File: config.mk
export PLATFORM = ihp-sg13g2
export DESIGN_NAME = ir_hit_decoder_flat
export DESIGN_NICKNAME = d
export VERILOG_FILES = /design/src/rtl/ir_hit_decoder_if.sv /design/src/rtl/ir_hit_decoder.sv /design/src/flat_wrapper.sv
export SDC_FILE = /design/constraint.sdc
export NUM_CORES = 1
export LEC_CHECK = 0
export CAP_MARGIN = 15
export CORE_MARGIN = 22
export CORE_UTILIZATION = 44
export DETAILED_ROUTE_END_ITERATION = 7
export DONT_BUFFER_PORTS = 1
export PLACE_DENSITY = 0.69
export RECOVER_POWER = 100
export SETUP_SLACK_MARGIN = 0.3
export SLEW_MARGIN = 20
export SYNTH_ARGS = -nofsm -noshare
export SYNTH_HDL_FRONTEND = slang
export SYNTH_SLANG_ARGS = --single-unit
File: constraint.sdc
create_clock -name PCLK -period 2.4 [get_ports PCLK]
set_input_delay 0.48 -clock PCLK [delete_from_list [all_inputs] [get_ports PCLK]]
set_output_delay 0.48 -clock PCLK [all_outputs]
set_load 0.03 [all_outputs]
File: src/rtl/ir_hit_decoder_if.sv
// APB3 slave-side signal bundle for ir_hit_decoder.
// The firmware-facing bus master drives the request half; the decoder answers with PRDATA/PREADY/PSLVERR.
interface ir_hit_decoder_if;
  logic        PSEL;
  logic        PENABLE;
  logic        PWRITE;
  logic [31:0] PADDR;
  logic [31:0] PWDATA;
  logic [31:0] PRDATA;
  logic        PREADY;
  logic        PSLVERR;

  modport master (
    output PSEL, PENABLE, PWRITE, PADDR, PWDATA,
    input  PRDATA, PREADY, PSLVERR
  );

  modport slave (
    input  PSEL, PENABLE, PWRITE, PADDR, PWDATA,
    output PRDATA, PREADY, PSLVERR
  );
endinterface

File: src/rtl/ir_hit_decoder.sv
// Pulse-width IR hit-frame decoder with APB3 register access and a level interrupt.
// Optional IR_OWN_ID_FILTER_EN adds an OWN_ID register at 0x0C that suppresses hits carrying our own ID.
//
// state   | meaning
// S_IDLE  | line idle, waiting for a falling edge
// S_HDR   | inside the first mark, waiting to classify it as a header
// S_SPACE | inside an inter-bit space, bounded by 2 units
// S_MARK  | inside a data mark, classified on its rising edge
// S_DONE  | one cycle: publish the decoded ID
// S_ERR   | one cycle: flag a framing error
module ir_hit_decoder #(
  parameter int unsigned UNIT_CYC = 24000,
  parameter int unsigned CNT_W    = 18
) (
  input  logic              PCLK,
  input  logic              PRESERN,
  ir_hit_decoder_if.slave   apb,
  input  logic              hit_data,
  output logic              FABINT
);

  localparam logic [31:0] L0_MIN    = 32'((UNIT_CYC) / 2);
  localparam logic [31:0] L1_MIN    = 32'((3 * UNIT_CYC) / 2);
  localparam logic [31:0] L1_MAX    = 32'((5 * UNIT_CYC) / 2);
  localparam logic [31:0] HDR_MIN   = 32'((7 * UNIT_CYC) / 2);
  localparam logic [31:0] HDR_MAX   = 32'((9 * UNIT_CYC) / 2);
  localparam logic [31:0] SPACE_MAX = 32'(2 * UNIT_CYC);

  typedef enum logic [2:0] {
    S_IDLE, S_HDR, S_SPACE, S_MARK, S_DONE, S_ERR
  } state_t;

  typedef enum logic [1:0] {
    CL_ZERO, CL_ONE, CL_HDR, CL_ERR
  } mclass_t;

  state_t           state_q, state_d;
  logic             s1_q, s1_d, s2_q, s2_d, prev_q, prev_d;
  logic [CNT_W-1:0] cnt_q, cnt_d;
  logic [2:0]       bit_idx_q, bit_idx_d;
  logic [7:0]       shreg_q, shreg_d;
  logic             valid_q, valid_d, ovr_q, ovr_d, ferr_q, ferr_d;
  logic [7:0]       data_q, data_d;
  logic             en_q, en_d, irq_en_q, irq_en_d;
  logic             fabint_q, fabint_d;
`ifdef IR_OWN_ID_FILTER_EN
  logic [7:0]       own_id_q, own_id_d;
`endif

  logic        fall, rise, cnt_sat;
  logic [31:0] seg_len;
  mclass_t     mclass;
  logic        done_pulse, err_pulse, own_match, accept;
  logic        wr_en;
  logic [1:0]  reg_addr;
  logic [31:0] prdata;
  logic        unused_ok;

  // prev_q holds the previous synchronised level; edges are seen one cycle after s2_q changes
  assign fall     = prev_q & ~s2_q;
  assign rise     = ~prev_q & s2_q;
  assign cnt_sat  = &cnt_q;
  // cnt clears on the edge, so the segment length including the current cycle is cnt + 1
  assign seg_len  = 32'(cnt_q) + 32'd1;
  assign wr_en    = apb.PSEL & apb.PENABLE & apb.PWRITE;
  assign reg_addr = apb.PADDR[3:2];

`ifdef IR_OWN_ID_FILTER_EN
  assign own_match = (shreg_q == own_id_q);
`else
  assign own_match = 1'b0;
`endif
  assign accept = done_pulse & ~own_match;

  always_comb begin : conditioning
    s1_d   = hit_data;
    s2_d   = s1_q;
    prev_d = s2_q;
    if (fall || rise) begin
      cnt_d = '0;
    end else if (!cnt_sat) begin
      cnt_d = cnt_q + {{(CNT_W-1){1'b0}}, 1'b1};
    end else begin
      cnt_d = cnt_q;
    end
  end

  always_comb begin : classify
    mclass = CL_ERR;
    if (!cnt_sat) begin
      if (seg_len >= L0_MIN && seg_len < L1_MIN) begin
        mclass = CL_ZERO;
      end else if (seg_len >= L1_MIN && seg_len < L1_MAX) begin
        mclass = CL_ONE;
      end else if (seg_len >= HDR_MIN && seg_len < HDR_MAX) begin
        mclass = CL_HDR;
      end
    end
  end

  always_comb begin : fsm_next
    state_d    = state_q;
    bit_idx_d  = bit_idx_q;
    shreg_d    = shreg_q;
    done_pulse = 1'b0;
    err_pulse  = 1'b0;
    if (!en_q) begin
      state_d = S_IDLE;
    end else begin
      case (state_q)
        S_IDLE: begin
          if (fall) state_d = S_HDR;
        end
        S_HDR: begin
          if (rise) begin
            if (mclass == CL_HDR) begin
              state_d   = S_SPACE;
              bit_idx_d = 3'd0;
            end else begin
              state_d = S_IDLE;
            end
          end
        end
        S_SPACE: begin
          if (fall) begin
            state_d = S_MARK;
          end else if (seg_len > SPACE_MAX) begin
            state_d = S_ERR;
          end
        end
        S_MARK: begin
          if (rise) begin
            if (mclass == CL_ZERO || mclass == CL_ONE) begin
              shreg_d = {(mclass == CL_ONE), shreg_q[7:1]};
              if (bit_idx_q == 3'd7) begin
                state_d = S_DONE;
              end else begin
                bit_idx_d = bit_idx_q + 3'd1;
                state_d   = S_SPACE;
              end
            end else begin
              state_d = S_ERR;
            end
          end
        end
        S_DONE: begin
          done_pulse = 1'b1;
          state_d    = S_IDLE;
        end
        S_ERR: begin
          err_pulse = 1'b1;
          state_d   = S_IDLE;
        end
        default: state_d = S_IDLE;
      endcase
    end
  end

  always_comb begin : reg_next
    valid_d  = valid_q;
    ovr_d    = ovr_q;
    ferr_d   = ferr_q;
    data_d   = data_q;
    en_d     = en_q;
    irq_en_d = irq_en_q;
    fabint_d = irq_en_q & (valid_q | ferr_q);
`ifdef IR_OWN_ID_FILTER_EN
    own_id_d = own_id_q;
    if (wr_en && reg_addr == 2'd3) own_id_d = apb.PWDATA[7:0];
`endif
    if (wr_en) begin
      case (reg_addr)
        2'd0: begin
          if (apb.PWDATA[0]) valid_d = 1'b0;
          if (apb.PWDATA[1]) ovr_d   = 1'b0;
          if (apb.PWDATA[2]) ferr_d  = 1'b0;
        end
        2'd2: begin
          en_d     = apb.PWDATA[0];
          irq_en_d = apb.PWDATA[1];
        end
        default: ;
      endcase
    end
    // hardware sets come last so they win over a same-cycle W1C
    if (accept) begin
      data_d  = shreg_q;
      valid_d = 1'b1;
      if (valid_q) ovr_d = 1'b1;
    end
    if (err_pulse) ferr_d = 1'b1;
  end

  always_ff @(posedge PCLK or negedge PRESERN) begin
    if (!PRESERN) begin
      state_q   <= S_IDLE;
      s1_q      <= 1'b1;
      s2_q      <= 1'b1;
      prev_q    <= 1'b1;
      cnt_q     <= '0;
      bit_idx_q <= 3'd0;
      shreg_q   <= 8'h00;
      valid_q   <= 1'b0;
      ovr_q     <= 1'b0;
      ferr_q    <= 1'b0;
      data_q    <= 8'h00;
      en_q      <= 1'b0;
      irq_en_q  <= 1'b0;
      fabint_q  <= 1'b0;
`ifdef IR_OWN_ID_FILTER_EN
      own_id_q  <= 8'hFF;
`endif
    end else begin
      state_q   <= state_d;
      s1_q      <= s1_d;
      s2_q      <= s2_d;
      prev_q    <= prev_d;
      cnt_q     <= cnt_d;
      bit_idx_q <= bit_idx_d;
      shreg_q   <= shreg_d;
      valid_q   <= valid_d;
      ovr_q     <= ovr_d;
      ferr_q    <= ferr_d;
      data_q    <= data_d;
      en_q      <= en_d;
      irq_en_q  <= irq_en_d;
      fabint_q  <= fabint_d;
`ifdef IR_OWN_ID_FILTER_EN
      own_id_q  <= own_id_d;
`endif
    end
  end

  always_comb begin : read_mux
    prdata = 32'h0;
    if (apb.PSEL) begin
      case (reg_addr)
        2'd0: prdata = {29'h0, ferr_q, ovr_q, valid_q};
        2'd1: prdata = {24'h0, data_q};
        2'd2: prdata = {30'h0, irq_en_q, en_q};
`ifdef IR_OWN_ID_FILTER_EN
        2'd3: prdata = {24'h0, own_id_q};
`else
        2'd3: prdata = 32'h0;
`endif
        default: prdata = 32'h0;
      endcase
    end
  end

  assign apb.PRDATA  = prdata;
  assign apb.PREADY  = 1'b1;
  assign apb.PSLVERR = 1'b0;
  assign FABINT      = fabint_q;

  assign unused_ok = ^{apb.PADDR[31:4], apb.PADDR[1:0], apb.PWDATA[31:3]};

endmodule

File: src/flat_wrapper.sv
// flat-port wrapper written by rule: the top's interface ports become plain ports
module ir_hit_decoder_flat 
#(
  parameter int unsigned UNIT_CYC = 24000,
  parameter int unsigned CNT_W    = 18
)
  (PCLK, PRESERN, hit_data, FABINT, apb_PSEL, apb_PENABLE, apb_PWRITE, apb_PADDR, apb_PWDATA, apb_PRDATA, apb_PREADY, apb_PSLVERR);
  ir_hit_decoder_if apb_i ();
  input  logic PCLK;
  input  logic PRESERN;
  input  logic hit_data;
  output logic FABINT;
  input wire logic [$bits(apb_i.PSEL)-1:0] apb_PSEL;
  input wire logic [$bits(apb_i.PENABLE)-1:0] apb_PENABLE;
  input wire logic [$bits(apb_i.PWRITE)-1:0] apb_PWRITE;
  input wire logic [$bits(apb_i.PADDR)-1:0] apb_PADDR;
  input wire logic [$bits(apb_i.PWDATA)-1:0] apb_PWDATA;
  output wire logic [$bits(apb_i.PRDATA)-1:0] apb_PRDATA;
  output wire logic [$bits(apb_i.PREADY)-1:0] apb_PREADY;
  output wire logic [$bits(apb_i.PSLVERR)-1:0] apb_PSLVERR;
  assign apb_i.PSEL = apb_PSEL;
  assign apb_i.PENABLE = apb_PENABLE;
  assign apb_i.PWRITE = apb_PWRITE;
  assign apb_i.PADDR = apb_PADDR;
  assign apb_i.PWDATA = apb_PWDATA;
  assign apb_PRDATA = apb_i.PRDATA;
  assign apb_PREADY = apb_i.PREADY;
  assign apb_PSLVERR = apb_i.PSLVERR;
  ir_hit_decoder #(.UNIT_CYC(UNIT_CYC), .CNT_W(CNT_W)) u_core (.PCLK(PCLK), .PRESERN(PRESERN), .apb(apb_i), .hit_data(hit_data), .FABINT(FABINT));
endmodule
Word-level counts from Yosys, hierarchy flattened
Cells that the tools add are included.
Widths: inputs -> output; s select.
{"block": "totals", "register_bits": 49, "latchBits": 0, "ram_bits": 0, "mem_bits_ro": 0, "output_inout_bits": 35, "n_memories": 0}
{"block": "classes", "add_sub_neg": 3, "n_mul": 0, "div_mod_pow": 0, "order_cmp": 7, "n_eq_ne": 21, "shifts": 0, "mux": 41, "n_bitwise": 8, "n_reduce_logical": 22}
{"operator": "$pmux 32 s4", "n": 1}
{"operator": "$lt 32x16->1 const B", "n": 2}
{"operator": "$mux 3", "n": 13}
{"operator": "$mux 18", "n": 2}
{"operator": "$ge 32x14->1 const B", "n": 1}
{"operator": "$ge 32x16->1 const B", "n": 1}
{"operator": "$ge 32x17->1 const B", "n": 1}
{"operator": "$gt 32x16->1 const B", "n": 1}
{"operator": "$lt 32x17->1 const B", "n": 1}
{"operator": "$mux 32", "n": 1}
{"operator": "$add 18x1->19 const B", "n": 1}
{"operator": "$add 18x1->18 const B", "n": 1}
{"operator": "$mux 1", "n": 18}
{"operator": "$reduce_and 18->1", "n": 1}
{"operator": "$reduce_bool 2->1", "n": 7}
{"operator": "$pmux 3 s4", "n": 1}
{"operator": "$eq 3x3->1 const B", "n": 3}
{"operator": "$ne 3x3->1 const B", "n": 3}
{"operator": "$mux 2", "n": 4}
{"operator": "$ne 2x1->1 const B", "n": 4}
{"operator": "$reduce_and 4->1", "n": 2}
{"operator": "$reduce_and 7->1", "n": 1}
{"operator": "$eq 2x2->1 const B", "n": 3}
{"operator": "$eq 3x2->1 const B", "n": 2}
{"operator": "other kinds (15)", "n": 27}

Logic depth before layout (Yosys ltp)
Gate-level depths: netlist (run 1).
{"block": "depth", "word_depth": 13, "depth_mapped": 9, "ltp_nobuf": 7}

Worst setup path after synthesis (run 1)
No wires, ideal clock.
{"block": "synth_path", "path_type": "reg2reg", "start": "reg u_core.cnt_q[6]", "end": "reg u_core.shreg_q[7]", "setup_time_ns": 0.123, "arrival_ns": 1.574, "setup_slack_ns": 0.703, "path_stages_with_launch": 9, "n_path_buf": 2, "period_less_slack_ns": 1.697, "path_cell_list": "dfrbpq_1 -> buf_8 -> nand4_1 -> nor3_1 -> mux2_1 -> a21o_1 -> a221oi_1 -> buf_8 -> mux2_2"}
{"block": "synth_via", "elab_chain_cells": 10, "elab_cells_between_ends": 19, "cone_classes": "1 x add/sub; 6 x order compare; 1 x eq/ne; 4 x mux; 7 x reduce/logical"}
{"item": "start, declared", "line_no": "ir_hit_decoder.sv:39", "source": "logic [CNT_W-1:0] cnt_q, cnt_d;"}
{"item": "start signal, assigned", "line_no": "ir_hit_decoder.sv:218", "source": "cnt_q <= cnt_d;"}
{"item": "$add 18x1->19", "line_no": "ir_hit_decoder.sv:64", "source": "assign seg_len = 32'(cnt_q) + 32'd1;"}
{"item": "$ge 32x17->1 / $lt 32x17->1 (equally long branches)", "line_no": "ir_hit_decoder.sv:95", "source": "end else if (seg_len >= HDR_MIN && seg_len < HDR_MAX) begin"}
{"item": "$logic_and 1x1->1", "line_no": "ir_hit_decoder.sv:95"}
{"item": "$mux 1", "line_no": "ir_hit_decoder.sv:95"}
{"item": "$mux 2", "line_no": "ir_hit_decoder.sv:93", "source": "end else if (seg_len >= L1_MIN && seg_len < L1_MAX) begin"}
{"item": "$mux 2", "line_no": "ir_hit_decoder.sv:91", "source": "if (seg_len >= L0_MIN && seg_len < L1_MIN) begin"}
{"item": "$mux 2 *", "line_no": "ir_hit_decoder.sv:90", "source": "if (!cnt_sat) begin"}
{"item": "$eq 2x1->1 / $logic_not 2->1 (equally long branches)", "line_no": "ir_hit_decoder.sv:133, ir_hit_decoder.sv:134"}
{"item": "$logic_or 1x1->1", "line_no": "ir_hit_decoder.sv:133", "source": "if (mclass == CL_ZERO || mclass == CL_ONE) begin"}
{"item": "$reduce_and 4->1 (no line)"}
{"item": "end signal, assigned", "line_no": "ir_hit_decoder.sv:220", "source": "shreg_q <= shreg_d;"}
{"item": "end, declared", "line_no": "ir_hit_decoder.sv:41", "source": "logic [7:0] shreg_q, shreg_d;"}
Mark *: on every way between the ends. The rest lies on a longest branch, timed or not.
A chain may end at the register's enable or synchronous reset.

Worst setup path in the final report (run 1)
{"block": "layout_path", "start": "reg u_core.cnt_q[8]", "end": "reg u_core.shreg_q[7]"}
The elaborated chain is that of the path after synthesis.

==> results of run 1 <==
==> through the flow <==
step | hold WS (ns) | setup slack [ns] | power [uW] | cells | utilization, %
floorplan | 0.184 | 0.703 | 1290 | 344 | -
global placement | 0.185 | 0.350 | 1290 | 322 | 44.4
detailed placement | 0.188 | 0.338 | 1300 | 322 | 44.4
CTS | 0.201 | 0.319 | 1640 | 338 | 45.9
global route | 0.208 | 0.291 | 1680 | 340 | 46.0
finish | 0.199 | 0.439 | 1620 | 340 | 46.0
==> layout by cell type (no fill, tap or decap) <==
cell type / netlist / final
buf_1: 33 / 21
nor2_1: 18 / 18
mux2_1: 14 / 14
nor4_1: 3 / 3
or2_2: 1 / 1
tiehi: 1 / 1
or4_1: 2 / 2
nand4_1: 8 / 8
and2_1: 10 / 10
xor2_1: 4 / 4
nor4_2: 1 / 1
tielo: 1 / 25
mux2_2: 9 / 9
a21o_1: 5 / 5
nand3_1: 17 / 17
inv_1: 19 / 26
o21ai_1: 13 / 13
nor3_1: 13 / 13
or3_1: 2 / 2
nand3b_1: 2 / 2
a221oi_1: 5 / 5
and3_1: 2 / 2
or2_1: 5 / 5
a21oi_1: 26 / 26
dfrbpq_1: 49 / 49
xnor2_1: 9 / 9
nand2b_1: 3 / 3
buf_4: 3 / 9
nor2_2: 1 / 1
nand2_1: 21 / 21
a22oi_1: 5 / 5
nor2b_1: 10 / 10
==> cell type report <==
type | count | share of cell area (%)
clock inverter | 7 | 0.725
multi-input combinational | 209 | 42.7
timing repair buffer | 21 | 2.90
inverter | 19 | 1.97
tie | 26 | 3.59
clock buffer | 9 | 2.48
sequential | 49 | 45.7
==> layer usage <==
metal	global-route usage, %	share of wire, %	up-vias	wire length [um]
Metal1	-	-	1120	-
Metal2	12.2	51	990	4300
Metal3	8.34	46	40	3890
Metal4	0	2.7	0	226
Metal5	0	0	-	0
==> flip-flops by register name, indices dropped and copies added, names as in the netlist <==
| name | flops |
|---|---|
| u_core.irq_en_q | 1 |
| u_core.en_q | 1 |
| u_core.bit_idx_q | 3 |
| u_core.valid_q | 1 |
| u_core.shreg_q | 8 |
| u_core.data_q | 8 |
| u_core.prev_d | 1 |
| u_core.state_q | 3 |
| u_core.ovr_q | 1 |
| u_core.FABINT | 1 |
| u_core.prev_q | 1 |
| u_core.ferr_q | 1 |
| u_core.s1_q | 1 |
| u_core.cnt_q | 18 |
==> worst max-delay path by stage <==
stage	from	endpoint	slack, ns	cells past startpoint
floorplan	u_core.cnt_q[6]$_DFFE_PN0P_	u_core.shreg_q[7]$_DFFE_PN0P_	0.70	8
global placement	u_core.cnt_q[8]$_DFFE_PN0P_	u_core.shreg_q[6]$_DFFE_PN0P_	0.35	7
detailed placement	u_core.cnt_q[8]$_DFFE_PN0P_	u_core.shreg_q[5]$_DFFE_PN0P_	0.34	7
CTS	u_core.cnt_q[8]$_DFFE_PN0P_	u_core.shreg_q[7]$_DFFE_PN0P_	0.32	7
global route	u_core.cnt_q[9]$_DFFE_PN0P_	u_core.shreg_q[7]$_DFFE_PN0P_	0.29	8
finish	u_core.cnt_q[8]$_DFFE_PN0P_	u_core.shreg_q[7]$_DFFE_PN0P_	0.44	8
==> worst register-to-register path, stage by stage (launching register included) <==
cell	delay (ns)
dfrbpq_1	0.26
nand3_1	0.26
nor3_1	0.29
mux2_1	0.22
a21o_1	0.13
a221oi_1	0.16
buf_1	0.14
buf_1	0.17
mux2_2	0.21
==> power breakdown <==
part	internal, uW	switching, uW	total [uW]
clock	147	189	337
sequential	1150	27.0	1170
combinational	37.8	75.9	114
total	1330	292	1620
==> cell families (layout without fill, tap and decap cells) <==
logic type             after synthesis  count (layout)  share of synthesized area (%)
AND/OR/NAND/NOR                    119             119                           20.9
buffers and inverters               60              56                           9.77
other                                2              26                          0.281
multiplexers                        23              23                           8.40
flip-flops                          49              49                           46.5
AO/OA/AOI/OAI                       54              54                           10.5
XOR/XNOR                            13              13                           3.65
==> what timing repair did <==
item	in CTS	in global routing
hold buffers	0	0
resized for setup	0	0
hold endpoints to repair	0	0
endpoints found under the setup margin	0	8
setup buffers	0	2
==> results_dict.tcl, run 1 <==
set metrics [dict create \
    gr-total-overflow 0 \
    initial_core_util_pct 45.2 \
    grt_antenna_before_repair 0 \
    via_count 2150 \
    postRouteWirelength_um 8410 \
    critPathKind "flip-flop to flip-flop" \
    synth_flop_cell "dfrbpq_1" \
    grt_max_degree 50 \
    yosysSeqAreaShare_pct 46.5 \
    die-area_mm2 0.0232 \
    via_per_inst 6.32 \
    power_leakage_uw 0.399 \
    worstRegToRegCells 8 \
    grt_pass1_vias 2259 \
    endpoint_kind "flip-flop" \
    syn2layout_area_growth_pct 1.83 \
    crit_path_start_kind "flip-flop" \
    path_delay_family "simple AND/OR/NAND/NOR gates" \
    critPathRequiredTime_ns 2.51 \
    ir_worst_vdd_mv 2.22 \
    fin_skew_ns 0.00851 \
    finalSetupViolations 0 \
    fanout_violations 0 \
    num-fill-cells 704 \
    final_layout_size_suffix_gt1_share_pct 6.18 \
    fp-row-count 28 \
    cts_tree "done" \
    clock_tree.root_cell "buf_4" \
    hold_viol 0 \
    postSynthAreaPerCell_um2 16.1 \
    routabilityCongestion 0.522 \
    r2r-end "u_core.shreg_q[7]$_DFFE_PN0P_" \
    grt_usage_pct 5.03 \
    path_max_fanout 8 \
    crit_top_cell "buf_1" \
    yosys-top-cells-area "dfrbpq_1 (46%), mux2_1 (4.9%), buf_1 (4.6%), a21oi_1 (4.6%), mux2_2 (3.5%)" \
    yosys.area.top_type "dfrbpq_1" \
    nets 405 \
    hp-start "u_core.s1_q$_DFF_PN1_" \
    multi_input_area_mm2 0.00224 \
    hold_path_depth 0 \
    hp-class "flip-flop to flip-flop" \
    ioPinCount 105 \
    fin_area_mm2 0.00526 \
    cp_num_buf_inv 2 \
    fin_crit_sh_pct 81.7 \
    cts.sinks 49 \
    tns_ns 0 \
    synth_cells 320 \
    rsz0062_at_grt "false" \
    dpl_cell_area_mm2 0.00507 \
    yosys.cell_count.top_type "dfrbpq_1" \
    antenna_left 0 \
    drc 0 \
    yosysTopAreaCellShare_pct 46.5 \
    holdPathEnd "u_core.prev_d$_DFF_PN1_" \
    yosys-top-cells-count "dfrbpq_1 (49), buf_1 (33), a21oi_1 (26)" \
    regArea_mm2 0.00240 \
    synth_warnings 1 \
    numCtsBuffers 9 \
    cts.clk_slew.worst_paths_ns 0.05 \
    tightest_slew_ns 0.413 \
    port_buffers 0 \
    synth_cell_types 33 \
    critPathArrivalTime_ns 2.07 \
    fin_crit_ns 1.96 \
    clock.fmax_mhz 510 \
    n_tap_cell 0 \
    syn-cell-area_mm2 0.00516 \
    drt_first_pass_iters 4 \
    post_drt_wl_per_cell_um 24.7 \
    clock_path_buffers 2 \
    cts_max_level 3 \
    outcome "completed" \
    hpwl_um 6290 \
    drtIter0Drc 119 \
    relSlewSlack_pct 83.5 \
    insertion_delay_ns 0.23 \
    maxSlewViolCount 0 \
    grt_pass1_wl_um 13400 \
    max_stage_delay_ns 0.29 \
    worstReg2RegStart "u_core.cnt_q[8]$_DFFE_PN0P_" \
    die_height_um 152 \
    rrSetupSlack_ns 0.44 \
    die_w_um 152 \
    diodes 0 \
    synth_seq_cells 49 \
    powerDensity_mw_per_mm2 309 \
    max_cap_viol_count 0 \
    core_area_mm2 0.0114 \
    slowest_stage "nor3_1" \
    worstPathCellList "nand3_1 > nor3_1 > mux2_1 > a21o_1 > a221oi_1 > buf_1 > buf_1 > mux2_2" \
]
Note: power is estimated with default switching activity, not from simulation.
==> run 2, diff against run 1 <==
- clock period: 2.4 -> 1.9 ns (I/O delays scaled with it)
==> results_dict.tcl, run 2 (synthesis gave the netlist of run 1 again) <==
set metrics [dict create \
    hold_path_depth 1 \
    holdWs_ns 0.191 \
    critPathKind "flip-flop to flip-flop" \
    grt_max_degree 50 \
    fp-row-count 28 \
    fin_crit_sh_pct 87.6 \
    n_tap_cell 0 \
    fin_crit_ns 1.66 \
    diodes 0 \
    core_area_mm2 0.0114 \
    nets 446 \
    worstPathCellList "buf_1 > nand4_1 > nor3_1 > o21ai_1 > nor3_1 > a221oi_1 > buf_2 > buf_1 > mux2_2" \
    endpoint_kind "flip-flop" \
    tightest_slew_ns 0.296 \
    outcome "completed" \
    via_count 2332 \
    cts_tree "done" \
    final_layout_size_suffix_gt1_share_pct 11.5 \
    fin_util_pct 49.6 \
    regMostFlops "u_core.cnt_q" \
    hold_buffers 0 \
    die-area_mm2 0.0232 \
    grt_pass1_wl_um 14000 \
    postRouteWirelength_um 9190 \
    post_drt_wl_per_cell_um 24.1 \
    slowest_stage "dfrbpq_1" \
    cts_max_level 3 \
    ir_worst_vdd_mv 2.76 \
    hold_viol 0 \
    grt_usage_pct 5.24 \
    cts.clk_slew.worst_paths_ns 0.05 \
    grt_pass1_vias 2267 \
    holdPathEnd "u_core.s1_q$_DFF_PN1_" \
    gr-total-overflow 0 \
    clock_path_buffers 2 \
    critPathRequiredTime_ns 2.02 \
    path_max_fanout 8 \
    maxSlewViolCount 0 \
    max_cap_viol_count 0 \
    die_height_um 152 \
    ioPinCount 105 \
    max_stage_delay_ns 0.23 \
    hp-class "input pin to flip-flop" \
    tns_ns 0 \
    drtIter0Drc 212 \
    dp_slack_ns 0.132 \
    hp-start "hit_data" \
    insertion_delay_ns 0.24 \
    top_regs "u_core.cnt_q: 18 flops, u_core.data_q: 8 flops, u_core.shreg_q: 8 flops" \
    finalSetupViolations 0 \
    drc 0 \
    initial_core_util_pct 45.2 \
    clock.fmax_mhz 601 \
    worstRegToRegCells 9 \
    port_buffers 0 \
    critPathArrivalTime_ns 1.78 \
    antenna_left 0 \
    num-fill-cells 665 \
    rrSetupSlack_ns 0.24 \
    syn2layout_area_growth_pct 9.70 \
    routabilityCongestion 0.509 \
    die_w_um 152 \
    numCtsBuffers 9 \
    cp_num_buf_inv 3 \
    relSlewSlack_pct 88.2 \
    hpwl_um 6460 \
    grt_antenna_before_repair 0 \
    path_delay_family "simple AND/OR/NAND/NOR gates" \
    drt_first_pass_iters 4 \
    cts.sinks 49 \
    final_common_cell "buf_1" \
    fin_skew_ns 0.00851 \
    fanout_violations 0 \
    rsz0062_at_grt "true" \
    final_cell_mix "buf_1 (52), dfrbpq_1 (40), inv_1 (26)" \
    fin_ws_ns 0.236 \
    r2r-end "u_core.shreg_q[3]$_DFFE_PN0P_" \
    worstReg2RegStart "u_core.cnt_q[10]$_DFFE_PN0P_" \
    clock_tree.root_cell "buf_4" \
    largest_reg_flops 18 \
    powerDensity_mw_per_mm2 369 \
    via_per_inst 6.12 \
    power_leakage_uw 0.384 \
    crit_path_start_kind "flip-flop" \
]
## run 2: final cells by class
cell class	instances	area, um2	area share [%]
clock inverters	7	38.1	0.673
repair buffers	62	519	9.16
flip-flops and latches	49	2420	42.7
inverters	19	103	1.83
multi-input cells	209	2270	40.0
tie cells	26	189	3.33
clock buffers	9	131	2.31
## run 2: per-stage QoR
step           std cells  cell area, um2  total power (uW)
2_1_floorplan        344            5350              1620
3_3_place_gp         331            5150              1630
3_5_place_dp         331            5150              1640
4_1_cts              357            5480              2060
5_1_grt              381            5660              2160
6_report             381            5660              2090
## run 2: routing by layer
layer,wire length (um),vias up,track usage [%],part of all wire (%)
Metal5,0,-,0,0
Metal4,298,0,0,3.2
Metal3,4120,53,8.05,45
Metal2,4780,1076,13.6,52
Metal1,-,1203,-,-
## run 2: repair_timing
action                     in CTS  in global routing
gates resized for setup        16                 10
pin swaps                       7                  6
setup buffers                  10                 24
setup endpoints to repair      13                 20
## run 2: worst max path at each step
stage / cells after the start / start / endpoint / slack, ns
after floorplan: 8 / u_core.cnt_q[5]$_DFFE_PN0P_ / u_core.shreg_q[7]$_DFFE_PN0P_ / 0.28
after global routing: 19 / u_core.cnt_q[1]$_DFFE_PN0P_ / u_core.cnt_q[1]$_DFFE_PN0P_ / 0.13
after CTS: 10 / u_core.cnt_q[5]$_DFFE_PN0P_ / u_core.bit_idx_q[1]$_DFFE_PN0P_ / 0.31
after detailed placement: 7 / u_core.cnt_q[2]$_DFFE_PN0P_ / u_core.shreg_q[5]$_DFFE_PN0P_ / 0.13
after global placement: 7 / u_core.cnt_q[2]$_DFFE_PN0P_ / u_core.shreg_q[2]$_DFFE_PN0P_ / 0.12
final: 9 / u_core.cnt_q[10]$_DFFE_PN0P_ / u_core.shreg_q[3]$_DFFE_PN0P_ / 0.24
## run 2: where the power goes
part | switching [uW] | internal (uW)
sequential | 37.0 | 1450
clock | 230 | 186
combinational | 110 | 74.9
total | 377 | 1710
==> run 3, diff against run 2 <==
- RECOVER_POWER: 100 -> not set
==> results_dict.tcl, run 3 (synthesis gave the netlist of run 1 again) <==
set metrics [dict create \
    finalSetupViolations 0 \
    dp_slack_ns 0.132 \
    drtIter0Drc 154 \
    slowest_stage "dfrbpq_2" \
    clock.fmax_mhz 604 \
    hpwl_um 6460 \
    tns_ns 0 \
    grt_antenna_before_repair 0 \
    syn2layout_area_growth_pct 10.4 \
    rsz0062_at_grt "true" \
    fanout_violations 0 \
    final_cell_mix "buf_1 (47), dfrbpq_1 (40), inv_1 (26)" \
    p_comb_share_pct 8.8 \
    numCtsBuffers 9 \
    ir_worst_vdd_mv 2.76 \
    largest_reg_flops 18 \
    crit_path_end "u_core.cnt_q[1]$_DFFE_PN0P_" \
    die_w_um 152 \
    drc 0 \
    final_layout_size_suffix_gt1_share_pct 13.6 \
    powerDensity_mw_per_mm2 367 \
    dpl_cell_area_mm2 0.00515 \
    die_height_um 152 \
    p_seq_share_pct 71.3 \
    cts.clk_slew.worst_paths_ns 0.05 \
    fin_crit_sh_pct 87.1 \
    antenna_left 0 \
    relSlewSlack_pct 88.2 \
    fin_area_mm2 0.00570 \
    gr-total-overflow 0 \
    power_leakage_uw 0.383 \
    power_uw 2090 \
    rrSetupSlack_ns 0.24 \
    grt_pass1_wl_um 14000 \
    max_cap_viol_count 0 \
    fp-row-count 28 \
    worstReg2RegStart "u_core.cnt_q[1]$_DFFE_PN0P_" \
    num-fill-cells 660 \
    hold_buffers 0 \
    cts_max_level 3 \
    core_area_mm2 0.0114 \
    worstRegToRegCells 19 \
    nets 446 \
    n_tap_cell 0 \
    tightest_slew_ns 0.296 \
    grt_pass1_vias 2267 \
    cts.sinks 49 \
    grt_usage_pct 5.24 \
    p_clk_share_pct 19.9 \
    post_drt_wl_per_cell_um 24.0 \
    initial_core_util_pct 45.2 \
    insertion_delay_ns 0.23 \
    crit_top_cell "buf_1" \
    fin_crit_ns 1.66 \
    top_regs "u_core.cnt_q: 18 flops, u_core.data_q: 8 flops, u_core.shreg_q: 8 flops" \
    regMostFlops "u_core.cnt_q" \
    ioPinCount 105 \
    crit_path_start_kind "flip-flop" \
    die-area_mm2 0.0232 \
    grt_max_degree 50 \
    via_count 2341 \
    fin_ws_ns 0.245 \
    endpoint_kind "flip-flop" \
    via_per_inst 6.14 \
    fin_skew_ns 0.00819 \
    drt_first_pass_iters 4 \
    final_common_cell "buf_1" \
    maxSlewViolCount 0 \
    r2r-end "u_core.cnt_q[1]$_DFFE_PN0P_" \
    clock_tree.root_cell "buf_4" \
    switchingPower_uw 377 \
    critPathArrivalTime_ns 1.78 \
    postRouteWirelength_um 9140 \
    critPathKind "flip-flop to flip-flop" \
    max_stage_delay_ns 0.22 \
    diodes 0 \
    port_buffers 0 \
    clock_path_buffers 2 \
    routabilityCongestion 0.509 \
    p_int_uw 1710 \
    cts_tree "done" \
    holdWs_ns 0.191 \
    critPathRequiredTime_ns 2.02 \
    hp-start "hit_data" \
    worstPathCellList "buf_1 > buf_1 > buf_1 > buf_1 > buf_1 > buf_1 > buf_1 > buf_1 > buf_1 > buf_1 > buf_1 > buf_1 > buf_1 > buf_1 > buf_1 > buf_1 > buf_1 > xor2_1 > nor2_1" \
    hp-class "input pin to flip-flop" \
    switching_share_pct 18.0 \
    startpoint "u_core.cnt_q[1]$_DFFE_PN0P_" \
    hold_viol 0 \
    outcome "completed" \
    path_max_fanout 5 \
]
==> run 3: timing repair <==
item                       in CTS  in global routing
gates resized for setup        16                 10
setup buffers                  10                 24
pin swaps                       7                  6
setup endpoints to repair      13                 20
==> run 3: worst min-delay path by stage <==
| stage | endpoint | slack, ns | cells after the start |
|---|---|---|---|
| 3_3_place_gp | u_core.prev_d$_DFF_PN1_ | 0.18 | 0 |
| 6_report | u_core.s1_q$_DFF_PN1_ | 0.19 | 1 |
| 5_1_grt | u_core.s1_q$_DFF_PN1_ | 0.15 | 1 |
| 2_1_floorplan | u_core.prev_d$_DFF_PN1_ | 0.18 | 0 |
| 4_1_cts | u_core.s1_q$_DFF_PN1_ | 0.17 | 1 |
| 3_5_place_dp | u_core.prev_d$_DFF_PN1_ | 0.19 | 0 |
==> run 3: area by class of cell <==
class,instances,area [um2],area share (%)
Clock buffer,9,131,2.29
Clock inverter,7,38.1,0.669
Inverter,19,103,1.81
Multi-Input combinational cell,209,2290,40.2
Sequential cell,49,2420,42.4
Tie cell,26,189,3.31
Timing Repair Buffer,62,528,9.26
==> run 3: critical path: cells and delay by family, from the launching register on <==
kind | cells | cell delay (ns)
xor gates and xnor gates | 1 | 0.10
buffers and inverters | 17 | 1.18
DFF | 1 | 0.22
and+or+nand+nor | 1 | 0.04
==> run 3: per-stage QoR <==
stage / util, % / std cells
after global routing: 49.9 / 381
after CTS: 47.9 / 357
final: 49.9 / 381
after floorplan: - / 344
after global placement: 45.1 / 331
after detailed placement: 45.1 / 331
==> run 3: power by group through the flow <==
stage          clock [uW]  sequential (uW)  combinational [uW]
3_5_place_dp            0             1510                 136
2_1_floorplan           0             1490                 132
3_3_place_gp            0             1500                 130
4_1_cts               431             1490                 137
5_1_grt               465             1490                 201
6_report              416             1490                 185
==> run 3: routing by layer <==
layer	global-route usage, %	wire length [um]
Metal5	0	0
Metal3	8.05	4090
Metal4	0	325
Metal2	13.6	4720
